[src/rtl/multicycle_control_if.sv]
// Control/status bundle between the multicycle sequencer and the RV32I datapath.
interface multicycle_control_if;
  logic [6:0] opcode;
  logic       zero;
  logic       mem_ready;
  logic       pc_write;
  logic       pc_source;
  logic       ir_write;
  logic       iord;
  logic       mem_read;
  logic       mem_write;
  logic       reg_write;
  logic       mem_to_reg;
  logic [1:0] alu_src_a;
  logic [1:0] alu_src_b;
  logic [1:0] alu_op;
  logic [2:0] state;
  logic       instr_done;
  logic       illegal;
  logic       mem_error;

  modport master (
    input  opcode, zero, mem_ready,
    output pc_write, pc_source, ir_write, iord, mem_read, mem_write,
           reg_write, mem_to_reg, alu_src_a, alu_src_b, alu_op, state,
           instr_done, illegal, mem_error
  );

  modport slave (
    output opcode, zero, mem_ready,
    input  pc_write, pc_source, ir_write, iord, mem_read, mem_write,
           reg_write, mem_to_reg, alu_src_a, alu_src_b, alu_op, state,
           instr_done, illegal, mem_error
  );
endinterface

[src/rtl/multicycle_control.sv]
// Sequencing FSM for the multicycle RV32I datapath (R, I-ALU, lw, sw, beq):
// FETCH/DECODE/EXEC/MEM/WB with memory-ready waits and a timeout HALT.
module multicycle_control #(
  parameter int unsigned TIMEOUT = 15,
  parameter int unsigned CNT_W   = 4
) (
  input logic                  clock,
  input logic                  reset,
  multicycle_control_if.master bus
);

  typedef enum logic [2:0] {
    FETCH  = 3'd0,
    DECODE = 3'd1,
    EXEC   = 3'd2,
    MEM    = 3'd3,
    WB     = 3'd4,
    HALT   = 3'd5
  } state_e;

  typedef enum logic [2:0] {
    C_NOP  = 3'd0,
    C_R    = 3'd1,
    C_IALU = 3'd2,
    C_LW   = 3'd3,
    C_SW   = 3'd4,
    C_BEQ  = 3'd5
  } class_e;

  state_e           state_q, state_d;
  class_e           cls_q, cls_d;
  logic [CNT_W-1:0] cnt_q, cnt_d;
  logic             mem_error_q, mem_error_d;
  logic             waiting;
  class_e           dec_cls;

  always_ff @(posedge clock) begin
    if (reset) begin
      state_q     <= FETCH;
      cls_q       <= C_NOP;
      cnt_q       <= '0;
      mem_error_q <= 1'b0;
    end else begin
      state_q     <= state_d;
      cls_q       <= cls_d;
      cnt_q       <= cnt_d;
      mem_error_q <= mem_error_d;
    end
  end

  always_comb begin
    dec_cls = C_NOP;
    case (bus.opcode)
      7'b0110011: dec_cls = C_R;
      7'b0010011: dec_cls = C_IALU;
      7'b0000011: dec_cls = C_LW;
      7'b0100011: dec_cls = C_SW;
      7'b1100011: dec_cls = C_BEQ;
      default:    dec_cls = C_NOP;
    endcase
  end

  always_comb begin
    state_d = state_q;
    cls_d   = cls_q;
    waiting = 1'b0;
    case (state_q)
      FETCH: begin
        if (bus.mem_ready)                    state_d = DECODE;
        else if (cnt_q == CNT_W'(TIMEOUT))    state_d = HALT;
        else                                  waiting = 1'b1;
      end
      DECODE: begin
        cls_d   = dec_cls;
        state_d = (dec_cls == C_NOP) ? FETCH : EXEC;
      end
      EXEC: begin
        case (cls_q)
          C_R, C_IALU: state_d = WB;
          C_LW, C_SW:  state_d = MEM;
          default:     state_d = FETCH;
        endcase
      end
      MEM: begin
        if (bus.mem_ready)                    state_d = (cls_q == C_LW) ? WB : FETCH;
        else if (cnt_q == CNT_W'(TIMEOUT))    state_d = HALT;
        else                                  waiting = 1'b1;
      end
      WB:      state_d = FETCH;
      HALT:    state_d = HALT;
      default: state_d = FETCH;
    endcase

    // Counter restarts on any transition; it saturates rather than wrapping.
    cnt_d = cnt_q;
    if (state_d != state_q)          cnt_d = '0;
    else if (waiting && cnt_q != '1) cnt_d = cnt_q + 1'b1;

    mem_error_d = mem_error_q | ((state_d == HALT) && (state_q != HALT));
  end

  always_comb begin
    bus.pc_write   = 1'b0;
    bus.pc_source  = 1'b0;
    bus.ir_write   = 1'b0;
    bus.iord       = 1'b0;
    bus.mem_read   = 1'b0;
    bus.mem_write  = 1'b0;
    bus.reg_write  = 1'b0;
    bus.mem_to_reg = 1'b0;
    bus.alu_src_a  = 2'b00;
    bus.alu_src_b  = 2'b00;
    bus.alu_op     = 2'b00;
    bus.instr_done = 1'b0;
    bus.illegal    = 1'b0;
    bus.mem_error  = mem_error_q;
    case (state_q)
      FETCH: begin
        bus.mem_read  = 1'b1;
        bus.alu_src_b = 2'b01;
        bus.ir_write  = bus.mem_ready;
        bus.pc_write  = bus.mem_ready;
      end
      DECODE: begin
        bus.alu_src_b = 2'b10;
        if (dec_cls == C_NOP) begin
          bus.illegal    = 1'b1;
          bus.instr_done = 1'b1;
        end
      end
      EXEC: begin
        bus.alu_src_a = 2'b01;
        case (cls_q)
          C_R:         bus.alu_op = 2'b10;
          C_IALU: begin
            bus.alu_src_b = 2'b10;
            bus.alu_op    = 2'b10;
          end
          C_LW, C_SW:  bus.alu_src_b = 2'b10;
          C_BEQ: begin
            bus.alu_op     = 2'b01;
            bus.pc_source  = 1'b1;
            bus.pc_write   = bus.zero;
            bus.instr_done = 1'b1;
          end
          default: ;
        endcase
      end
      MEM: begin
        bus.iord       = 1'b1;
        bus.mem_read   = (cls_q == C_LW);
        bus.mem_write  = (cls_q == C_SW);
        bus.instr_done = (cls_q == C_SW) && bus.mem_ready;
      end
      WB: begin
        bus.reg_write  = 1'b1;
        bus.mem_to_reg = (cls_q == C_LW);
        bus.instr_done = 1'b1;
      end
      default: ;
    endcase

    // Reset suppresses every strobe so no partial PC/register/memory write escapes.
    if (reset) begin
      bus.pc_write   = 1'b0;
      bus.pc_source  = 1'b0;
      bus.ir_write   = 1'b0;
      bus.iord       = 1'b0;
      bus.mem_read   = 1'b0;
      bus.mem_write  = 1'b0;
      bus.reg_write  = 1'b0;
      bus.mem_to_reg = 1'b0;
      bus.alu_src_a  = 2'b00;
      bus.alu_src_b  = 2'b00;
      bus.alu_op     = 2'b00;
      bus.instr_done = 1'b0;
      bus.illegal    = 1'b0;
      bus.mem_error  = 1'b0;
    end
  end

  assign bus.state = state_q;

endmodule
[src/flat_wrapper.sv]
// flat-port wrapper written by rule: the top's interface ports become plain ports
module multicycle_control_flat 
#(
  parameter int unsigned TIMEOUT = 15,
  parameter int unsigned CNT_W   = 4
)
  (clock, reset, bus_opcode, bus_zero, bus_mem_ready, bus_pc_write, bus_pc_source, bus_ir_write, bus_iord, bus_mem_read, bus_mem_write, bus_reg_write, bus_mem_to_reg, bus_alu_src_a, bus_alu_src_b, bus_alu_op, bus_state, bus_instr_done, bus_illegal, bus_mem_error);
  multicycle_control_if bus_i ();
  input logic clock;
  input logic reset;
  input wire logic [$bits(bus_i.opcode)-1:0] bus_opcode;
  input wire logic [$bits(bus_i.zero)-1:0] bus_zero;
  input wire logic [$bits(bus_i.mem_ready)-1:0] bus_mem_ready;
  output wire logic [$bits(bus_i.pc_write)-1:0] bus_pc_write;
  output wire logic [$bits(bus_i.pc_source)-1:0] bus_pc_source;
  output wire logic [$bits(bus_i.ir_write)-1:0] bus_ir_write;
  output wire logic [$bits(bus_i.iord)-1:0] bus_iord;
  output wire logic [$bits(bus_i.mem_read)-1:0] bus_mem_read;
  output wire logic [$bits(bus_i.mem_write)-1:0] bus_mem_write;
  output wire logic [$bits(bus_i.reg_write)-1:0] bus_reg_write;
  output wire logic [$bits(bus_i.mem_to_reg)-1:0] bus_mem_to_reg;
  output wire logic [$bits(bus_i.alu_src_a)-1:0] bus_alu_src_a;
  output wire logic [$bits(bus_i.alu_src_b)-1:0] bus_alu_src_b;
  output wire logic [$bits(bus_i.alu_op)-1:0] bus_alu_op;
  output wire logic [$bits(bus_i.state)-1:0] bus_state;
  output wire logic [$bits(bus_i.instr_done)-1:0] bus_instr_done;
  output wire logic [$bits(bus_i.illegal)-1:0] bus_illegal;
  output wire logic [$bits(bus_i.mem_error)-1:0] bus_mem_error;
  assign bus_i.opcode = bus_opcode;
  assign bus_i.zero = bus_zero;
  assign bus_i.mem_ready = bus_mem_ready;
  assign bus_pc_write = bus_i.pc_write;
  assign bus_pc_source = bus_i.pc_source;
  assign bus_ir_write = bus_i.ir_write;
  assign bus_iord = bus_i.iord;
  assign bus_mem_read = bus_i.mem_read;
  assign bus_mem_write = bus_i.mem_write;
  assign bus_reg_write = bus_i.reg_write;
  assign bus_mem_to_reg = bus_i.mem_to_reg;
  assign bus_alu_src_a = bus_i.alu_src_a;
  assign bus_alu_src_b = bus_i.alu_src_b;
  assign bus_alu_op = bus_i.alu_op;
  assign bus_state = bus_i.state;
  assign bus_instr_done = bus_i.instr_done;
  assign bus_illegal = bus_i.illegal;
  assign bus_mem_error = bus_i.mem_error;
  multicycle_control #(.TIMEOUT(TIMEOUT), .CNT_W(CNT_W)) u_core (.clock(clock), .reset(reset), .bus(bus_i));
endmodule
[config.mk]
export PLATFORM = asap7
export DESIGN_NAME = multicycle_control_flat
export DESIGN_NICKNAME = d
export VERILOG_FILES = /design/src/rtl/multicycle_control_if.sv /design/src/rtl/multicycle_control.sv /design/src/flat_wrapper.sv
export SDC_FILE = /design/constraint.sdc
export NUM_CORES = 1
export LEC_CHECK = 0
export BUFFER_PORTS_ARGS = -buffer_cell BUFx3_ASAP7_75t_R
export CORE_ASPECT_RATIO = 0.8
export CORE_MARGIN = 1
export CORE_UTILIZATION = 48
export CORNER = TC
export DETAILED_ROUTE_END_ITERATION = 8
export PLACE_DENSITY = 0.78
export SETUP_SLACK_MARGIN = 5.0
export SYNTH_ARGS = -nofsm -noshare
export SYNTH_HDL_FRONTEND = slang
export SYNTH_SLANG_ARGS = --single-unit
[constraint.sdc]
# times in ps, capacitances in fF
create_clock -name clock -period 255 [get_ports clock]
set_input_delay 51 -clock clock [delete_from_list [all_inputs] [get_ports clock]]
set_output_delay 51 -clock clock [all_outputs]
set_load 1 [all_outputs]
==> flow_summary.ini, run 1 <==
[status]
outcome = complete, but fails checks
violations = setup timing

[route]
routed_wl_um = 407
drt_pass1_iterations = 2
drt_iter0_drc = 27
drc = 0
m3WireLength_um = 196
wl_m4_um = 53
routedWlPerCell_um = 1.79
vias_per_cell = 6.51
ant_nets = 0
wl_m2_um = 137
vias = 1477

[global_route]
grt_pass1_wl_um = 612
grt_max_degree = 10
grt_pass1_vias = 1308
groute.usage.overall_pct = 8.65
gr-total-overflow = 0

[clock_network]
htree_num_levels = 1
clkTransAtPathRegs_ps = 25
cts_root_buf = BUFx2
clk_path_buf_depth = 2
cts_hold_buf = 0
cts_tree = built
cts_inserted_buffers = 3
insertion_delay_ps = 43
clock_sinks = 11

[setup_path]
max_stage_delay_ps = 57
r2r_end = u_core.cnt_q[2]$_SDFFE_PP0P_
ff2ff_path_depth = 6
path_cells = BUFx3 > BUFx4f > NOR2x2 > AND4x1 > AO21x1 > OA21x2 > BUFx3
crit_top_cell = BUFx3
path_depth = 7
r2r-start = u_core.bus.state[0]$_SDFF_PP0_
path_buf_inv = 3
crit_path_top_delay_cell = DFFHQNx1
cp-end-kind = primary output
path_class = flip-flop to primary output
crit_arrival_ps = 250
cp-endpoint = bus_instr_done
critPathTopFamily = buffers and inverters
r2r_setup_slack_ps = -14
worst_setup_path_start_kind = flip-flop
required_ps = 204
critPathLaunch = u_core.bus.state[1]$_SDFF_PP0_
worstPathMaxFanout = 3

[min_path]
worstHoldPathType = input pin to flip-flop

[cells_and_area]
drive_gt1_share_pct = 61.7
fin_nets = 205
fin_cells = 227
fillerInstances = 120
final_common_cell = BUFx3
final_area_um2 = 22.1
antenna_cells = 0
layout_common_cells = 59 x BUFx3, 10 x DFFHQNx1, 9 x AND2x2
area_growth_pct = 55.2

[yosys]
async_flop_share_pct = 0
synth_ff_type = DFFHQNx1
avgSynthCellArea_um2 = 0.113
syn_area_um2 = 14.3
synth_top_area_share_pct = 22.5
synth_cell_types = 33
ys_seq_area_share_pct = 22.5
syn_inst = 126
ys_seq_elements = 11
synth-warning-count = 1
yosysTopAreaCell = DFFHQNx1
synth_area_leaders = DFFHQNx1 22%, AND2x2 6.7%, AND3x1 6.7%, AO21x1 4.9%, OR3x1 4.9%
syn_nets = 137

[sta]
min_period_over_period_pct = 118
fin_crit_ps = 301
fmax_mhz = 3320
tightest_slew_ps = 46.2
hold_viol_final = 0
fin_ws_ps = -46.0
relSlewSlack_pct = 85.6
fin_skew_ps = 2.62
setup_viol = 17
finalSetupTns_ps = -458
slew_violations = 0
rsz0062_at_grt = true

[placed_design]
placed_area_um2 = 19.7
dp_slack_ps = -5.01
post-dp-hpwl_um = 284
port_buffers = 29
gp_congestion = 0.526
dp.cells = 211

[floorplan]
rows = 17
core_area_um2 = 27.8
ios = 31
die_w_um = 8.10
die_y_um = 6.88
start_util_pct = 51.4
die_area_um2 = 55.7

[power_and_ir_drop]
power_w = 0.000132
p_leak_nw = 28.0
power_density_mw_per_mm2 = 5970
vdd_drop_max_mv = 1.31

[run]
max_cap_violations = 0
[how the worst min path moves through the flow]
stage | from | end | slack [ps] | cells past startpoint
final | bus_opcode[6] | u_core.cls_q[1]$_SDFFE_PP0P_ | 30 | 3
after global routing | bus_opcode[6] | u_core.cls_q[1]$_SDFFE_PP0P_ | 30 | 3
after floorplan | reset | u_core.cls_q[1]$_SDFFE_PP0P_ | 46 | 1
after global placement | u_core.mem_error_q$_SDFF_PP0_ | u_core.mem_error_q$_SDFF_PP0_ | 54 | 1
after CTS | bus_opcode[6] | u_core.cls_q[1]$_SDFFE_PP0P_ | 30 | 3
after detailed placement | u_core.mem_error_q$_SDFF_PP0_ | u_core.mem_error_q$_SDFF_PP0_ | 54 | 1
[per-layer routing]
metal | part of all wire, % | global-route usage, % | vias to the layer above
M1 | - | - | 579
M2 | 34 | 19.2 | 737
M3 | 48 | 16.6 | 144
M4 | 13 | 3.37 | 17
M5 | 4.7 | 3.08 | 0
M6 | 0 | 0 | 0
M7 | 0 | 0 | -
[metrics by stage]
stage	hold slack, ps	utilization, %
final	29.6	79.8
after floorplan	45.7	-
after global placement	53.7	71.0
after global routing	30.4	79.8
after detailed placement	54.3	71.0
after CTS	30.0	75.6
[cells in the mapped netlist (all sizes together) (3+ instances only)]
library cell / n
AND2: 12
AND3: 14
AND4: 4
AND5: 4
AO21: 8
AOI21: 3
BUF: 5
DFFHQN: 11
INV: 14
NAND2: 7
NOR2: 3
OA21: 6
OAI21: 3
OR2: 5
OR3: 8
OR4: 6
[state kept, by name, indices dropped and copies added, names as in the netlist]
signal,cells
u_core.cls_q,3
u_core.bus.state,3
u_core.cnt_q,4
u_core.mem_error_q,1
[cell families after synthesis]
group / synth area share, %
xor gates and xnor gates: 4.49
buffers and inverters: 8.27
DFF: 22.5
AOI/OAI and AO/OA: 20.0
other: 0.306
and+or+nand+nor: 44.4
[tightest hold or removal path: cells and delay by family]
family / cells / cell delay (ps)
AOI/OAI and AO/OA: 1 / 9
buffers and inverters: 1 / 13
and+or+nand+nor: 1 / 15
[power by group]
part	internal (W)	switching [W]	total (W)
sequential	0.0000516	0.000000641	0.0000522
clock	0.0000284	0.0000206	0.0000490
combinational	0.0000170	0.0000139	0.0000309
[what timing repair did]
item,4_1_cts,5_1_grt
setup endpoints to repair,18,19
pin swaps,7,9
resized for setup,12,10
setup buffers,6,7
[layout make-up]
type                    instances  area [µm²]  area share, %
well taps                      34       0.991           4.48
multi-input cells              95        10.3           46.4
flip-flops and latches         11        3.22           14.5
repair buffers                 68        6.44           29.1
clock buffers                   4       0.423           1.91
tie cells                       1      0.0437          0.197
inverters                      14       0.744           3.36
Note: power is estimated with default switching activity, not from simulation.
==> run 2, diff against run 1 <==
--- a/config.mk
+++ b/config.mk
@@ -5,6 +5,7 @@
 export SDC_FILE = /design/constraint.sdc
 export NUM_CORES = 1
 export LEC_CHECK = 0
+export ABC_AREA = 1
 export BUFFER_PORTS_ARGS = -buffer_cell BUFx3_ASAP7_75t_R
 export CORE_ASPECT_RATIO = 0.8
 export CORE_MARGIN = 1
==> run 2 against run 1 <==
Compared with the run above:
- the flow still finishes with violations (setup timing)
- cell count shrank 3.1%
- first-iteration DRC count fell by 30%
- via count is 14% lower
- critical path depth stayed put
- design area is 1.5% lower
- sequential power up 7.7%
- sequential cell count unchanged
- clock skew decreased by 0.30 ps
- synthesized cell count shrank 0.79%
- register-to-register slack barely moved
- power is 9.2% higher
- sequential share of layout area increased by 0.22 points
- largest power group unchanged
- highest routed layer unchanged
==> flow_summary.ini, run 2 <==
[setup_path]
critPathTopFamily = simple AND/OR/NAND/NOR gates
path_cells = INVx5 > OR3x2 > INVx3 > AND3x1 > AND2x2 > AO21x1 > BUFx3
max_stage_delay_ps = 70
crit_path_top_delay_cell = DFFHQNx1
cp-end-kind = primary output
r2r_end = u_core.cnt_q[2]$_SDFFE_PP0P_
crit_arrival_ps = 258
worstPathMaxFanout = 4
path_class = flip-flop to primary output
path_buf_inv = 3
r2r-start = u_core.bus.state[1]$_SDFF_PP0_
worst_setup_path_start_kind = flip-flop
required_ps = 204
ff2ff_path_depth = 9
r2r_setup_slack_ps = -15

[clock_network]
insertion_delay_ps = 40
cts_inserted_buffers = 3
htree_num_levels = 1
cts_tree = built
cts_hold_buf = 0
clk_path_buf_depth = 2
clock_sinks = 11
clkTransAtPathRegs_ps = 22
cts_root_buf = BUFx2

[yosys]
syn_inst = 125
synth.most_common_cell = INVx1
syn_nets = 136
async_flop_share_pct = 0
synth_ff_type = DFFHQNx1
ys_top_cells_by_count = 16 x INVx1, 11 x DFFHQNx1, 10 x AND2x2
synth_top_area_share_pct = 22.1
synth_comb_area_leader = simple AND/OR/NAND/NOR gates
synth_area_leaders = DFFHQNx1 22%, NOR3x1 7.7%, AOI21x1 6.4%, AND2x2 6.0%, NAND2x2 6.0%
avgSynthCellArea_um2 = 0.116
synth_compound_area_share_pct = 20.9
synth_cell_types = 28
synthSimpleGateAreaFrac_pct = 42.6
synth-warning-count = 1
syn_area_um2 = 14.5
yosysTopAreaCell = DFFHQNx1
synth_xor_area_share_pct = 4.42
synth_fa_ha_area_share_pct = 0
ys_seq_elements = 11
ys_seq_area_share_pct = 22.1

[sta]
min_period_over_period_pct = 121
tightest_slew_ps = 67.0
rsz0062_at_grt = true
fmax_mhz = 3230
holdWs_ps = 22.3
fin_ws_ps = -54.2
hold_viol_final = 0
finalSetupTns_ps = -532
slew_violations = 0
fin_skew_ps = 2.32
setup_viol = 19
fin_crit_ps = 309
relSlewSlack_pct = 79.1

[global_route]
grt_pass1_vias = 1175
grt_max_degree = 12
grt_pass1_wl_um = 512
groute.usage.overall_pct = 6.99
gr-total-overflow = 0

[placed_design]
post-dp-hpwl_um = 254
port_buffers = 29
dp.cells = 201
placed_area_um2 = 19.3
dp_slack_ps = -6.64
gp_congestion = 0.500

[power_and_ir_drop]
p_leak_nw = 25.3
power_density_mw_per_mm2 = 6620
vdd_drop_max_mv = 1.74

[cells_and_area]
final_area_um2 = 21.8
largest_reg_flops = 4
antenna_cells = 0
drive_gt1_share_pct = 57.0
final_common_cell = BUFx3
fin_nets = 198
area_growth_pct = 50.2
fin_cells = 220
layout_common_cells = 52 x BUFx3, 16 x INVx1, 10 x AND2x2, 10 x DFFHQNx1, 9 x BUFx6f
largest-register = u_core.cnt_q
fillerInstances = 132

[run]
max_cap_violations = 0

[floorplan]
core_area_um2 = 28.0
ios = 31
rows = 17
die_area_um2 = 56.4
die_w_um = 8.15
die_y_um = 6.92
start_util_pct = 51.8

[route]
drt_pass1_iterations = 3
vias = 1269
drc = 0
drt_iter0_drc = 19
routed_wl_um = 331
vias_per_cell = 5.77
ant_nets = 0
routedWlPerCell_um = 1.50

[min_path]
hp-start = reset
hold_depth = 2
whs_endpoint = u_core.bus.state[1]$_SDFF_PP0_
worstHoldPathType = input pin to flip-flop

[status]
violations = setup timing
outcome = complete, but fails checks
-- run 2: changes by cell type in the layout (fill, tap and decap cells not counted), sizes merged, moves of 3 or more --
cell and delta:
AND3 -6, AND4 -3, AND5 -4, AOI21 +5
BUF -7, INV +7, NAND2 +8, NOR2 +6
NOR3 +6, OA21 -3, OAI21 +3, OR2 -5
OR3 -6, OR4 -6
-- run 2: how the worst max path moves through the flow --
stage                                         startpoint        endpoint  slack [ps]  depth (start not counted)
after floorplan           u_core.bus.state[2]$_SDFF_PP0_  bus_instr_done          -3                          6
after global routing      u_core.bus.state[1]$_SDFF_PP0_  bus_instr_done         -61                          7
final                     u_core.bus.state[1]$_SDFF_PP0_  bus_instr_done         -54                          7
after detailed placement  u_core.bus.state[1]$_SDFF_PP0_  bus_instr_done          -7                          7
after CTS                 u_core.bus.state[1]$_SDFF_PP0_  bus_instr_done         -54                          7
after global placement    u_core.bus.state[0]$_SDFF_PP0_  bus_instr_done          -4                          7
-- run 2: area by class of cell --
cell class	instances	area [µm²]	area share, %
Inverter	21	1.06	4.88
Clock buffer	4	0.292	1.34
Tie cell	1	0.0437	0.201
Multi-Input combinational cell	88	10.3	47.4
Sequential cell	11	3.22	14.8
Tap cell	34	0.991	4.55
Timing Repair Buffer	61	5.86	26.9
-- run 2: per-stage QoR --
| stage | util [%] | total power (W) |
|---|---|---|
| after floorplan | - | 0.0000901 |
| after global placement | 68.8 | 0.000105 |
| after detailed placement | 68.8 | 0.000106 |
| after CTS | 75.3 | 0.000140 |
| after global routing | 77.9 | 0.000148 |
| final | 77.9 | 0.000144 |
-- run 2: cell families (layout without fill, tap and decap cells) --
| family | Yosys count | count (layout) |
|---|---|---|
| AND/OR/NAND/NOR | 56 | 56 |
| AO/OA/AOI/OAI | 28 | 28 |
| buffers and inverters | 25 | 86 |
| flip-flops | 11 | 11 |
| XOR/XNOR | 4 | 4 |
| other | 1 | 1 |
-- run 2: repair_timing --
action / CTS / global route
gates resized for setup: 12 / 3
setup buffers: 8 / 10
pin swaps: 9 / 12
endpoints found under the hold margin: 0 / 0
setup endpoints to repair: 19 / 20
-- run 2: power breakdown --
part	internal, W	leakage, nW	switching, W
Clock	0.0000159	0.273	0.0000173
Sequential	0.0000542	2.49	0.00000198
Combinational	0.0000283	22.5	0.0000266
-- run 2: per-layer routing --
metal | global-route usage (%) | wire length, µm
M4 | 1.61 | 31
M7 | 0 | 0
M3 | 14.1 | 160
M5 | 2.97 | 11
M6 | 0 | 0
M2 | 15.3 | 127
==> run 3, diff against run 2 <==
--- a/config.mk
+++ b/config.mk
@@ -5,7 +5,6 @@
 export SDC_FILE = /design/constraint.sdc
 export NUM_CORES = 1
 export LEC_CHECK = 0
-export ABC_AREA = 1
 export BUFFER_PORTS_ARGS = -buffer_cell BUFx3_ASAP7_75t_R
 export CORE_ASPECT_RATIO = 0.8
 export CORE_MARGIN = 1
@@ -17,3 +16,4 @@
 export SYNTH_ARGS = -nofsm -noshare
 export SYNTH_HDL_FRONTEND = slang
 export SYNTH_SLANG_ARGS = --single-unit
+export TNS_END_PERCENT = 5
==> run 3 against run 2 <==
Compared with the run above:
- the flow still finishes with violations (setup timing)
- cell count is 1.4% lower
- wire length is 13% higher
- critical path depth stayed put
- setup slack better by 7.0 ps
- fmax is 2.3% higher
- core utilization is 3.2 points lower
- sequential share of layout area is 0.71 points higher
- sequential cell count stayed put
- clock skew is 0.38 ps higher
- design area is 5.0% lower
- highest routed layer unchanged
==> flow_summary.ini, run 3 (synthesis gave the netlist of run 1 again) <==
[status]
outcome = complete, but fails checks
violations = setup timing

[route]
wl_m2_um = 127
ant_nets = 0
drt_iter0_drc = 56
drc = 0
wl_m4_um = 50
routedWlPerCell_um = 1.73
vias = 1429
routed_wl_um = 375
drt_pass1_iterations = 2
m3WireLength_um = 183
vias_per_cell = 6.59

[power_and_ir_drop]
swShare_pct = 26.1
seq_power_share_pct = 39.9
p_leak_nw = 24.4
clkPwrFrac_pct = 36.9
power_density_mw_per_mm2 = 6310
switchingPower_w = 0.0000341
power_w = 0.000131
p_comb_share_pct = 23.3
vdd_drop_max_mv = 1.43
power.internal_w = 0.0000966

[cells_and_area]
largest_reg_flops = 4
fin_nets = 195
final_area_um2 = 20.7
largest-register = u_core.cnt_q
drive_gt1_share_pct = 57.4
layout_common_cells = 56 x BUFx3, 11 x DFFHQNx1, 10 x AND2x2
final_common_cell = BUFx3
antenna_cells = 0
fin_cells = 217
fillerInstances = 163
area_growth_pct = 45.1

[clock_network]
cts_root_buf = BUFx2
clk_path_buf_depth = 2
clkTransAtPathRegs_ps = 25
htree_num_levels = 1
cts_inserted_buffers = 3
clock_sinks = 11
cts_tree = built
cts_hold_buf = 0
insertion_delay_ps = 42

[placed_design]
gp_congestion = 0.509
placed_area_um2 = 19.6
post-dp-hpwl_um = 293
port_buffers = 29
dp.cells = 209

[floorplan]
die_area_um2 = 55.7
core_area_um2 = 27.8
die_w_um = 8.10
ios = 31
start_util_pct = 51.4
rows = 17
die_y_um = 6.88

[min_path]
worstHoldPathType = input pin to flip-flop

[setup_path]
path_class = flip-flop to primary output
worst_setup_path_start_kind = flip-flop
cp-end-kind = primary output
crit_arrival_ps = 251
required_ps = 204
path_cells = BUFx3 > INVx4 > AND2x4 > AND2x4 > AND4x2 > AO21x1 > BUFx3
max_stage_delay_ps = 58
worstPathMaxFanout = 4
crit_path_top_delay_cell = DFFHQNx1

[sta]
slew_violations = 0
fin_ws_ps = -47.2
hold_viol_final = 0
fin_crit_ps = 302
fmax_mhz = 3310
relSlewSlack_pct = 82.5
finalSetupTns_ps = -418
fin_skew_ps = 2.70
tightest_slew_ps = 56.1
rsz0062_at_grt = true
setup_viol = 20
min_period_over_period_pct = 118

[global_route]
grt_max_degree = 12
grt_pass1_vias = 1353
gr-total-overflow = 0
groute.usage.overall_pct = 8.34
grt_pass1_wl_um = 607

[run]
max_cap_violations = 0
run 3: timing repair:
item,CTS,global route
setup endpoints to repair,18,23
gates cloned,0,0
setup buffers,2,2
endpoints found under the hold margin,0,0
pin swaps,8,2
gates resized for setup,4,1
run 3: worst paths after layout:
check,from,endpoint,slack (ps),cells past startpoint
worst max-delay path,u_core.bus.state[1]$_SDFF_PP0_,bus_pc_write,-47,7
worst min register to register,u_core.mem_error_q$_SDFF_PP0_,u_core.mem_error_q$_SDFF_PP0_,55,1
worst min-delay path,bus_opcode[6],u_core.cls_q[1]$_SDFFE_PP0P_,33,3
worst max register to register,u_core.bus.state[0]$_SDFF_PP0_,u_core.cnt_q[2]$_SDFFE_PP0P_,-14,6
run 3: routing by layer:
metal  up-vias  GRT usage, %  part of all wire [%]
M7           -             0                     0
M3         113          16.3                    49
M1         559             -                     -
M4          20          2.79                    13
M6           0             0                     0
M5           0          2.85                   3.5
M2         737          18.7                    34
run 3: per-stage QoR:
stage                     hold slack (ps)  util [%]  setup WS [ps]
after detailed placement             55.8      70.5          -3.93
after floorplan                      45.7         -           4.02
after CTS                            32.3      73.6          -45.7
after global placement               53.7      70.5          -1.01
final                                33.0      74.6          -47.2
after global routing                 30.6      74.6          -54.0
run 3: final cells by class:
cell class                      count  area, µm²  area share (%)
Multi-Input combinational cell     95       10.1            49.0
Clock buffer                        4      0.423            2.04
Inverter                           14      0.714            3.45
Tap cell                           34      0.991            4.79
Sequential cell                    11       3.21            15.5
Tie cell                            1     0.0437           0.211
Timing Repair Buffer               58       5.19            25.1
run 3: power groups by stage:
stage / clock network, W / logic [W] / registers [W]
finish: 0.0000482 / 0.0000304 / 0.0000521
global route: 0.0000500 / 0.0000315 / 0.0000522
CTS: 0.0000483 / 0.0000296 / 0.0000522
detailed placement: 0 / 0.0000290 / 0.0000544
global placement: 0 / 0.0000286 / 0.0000543
floorplan: 0 / 0.0000165 / 0.0000545
run 3: worst max-delay path, delay by kind of cell, from the launching register on:
kind / cells / cell delay, ps
flops: 1 / 58
compound gates: 1 / 20
simple gates: 3 / 73
buf+inv: 3 / 57
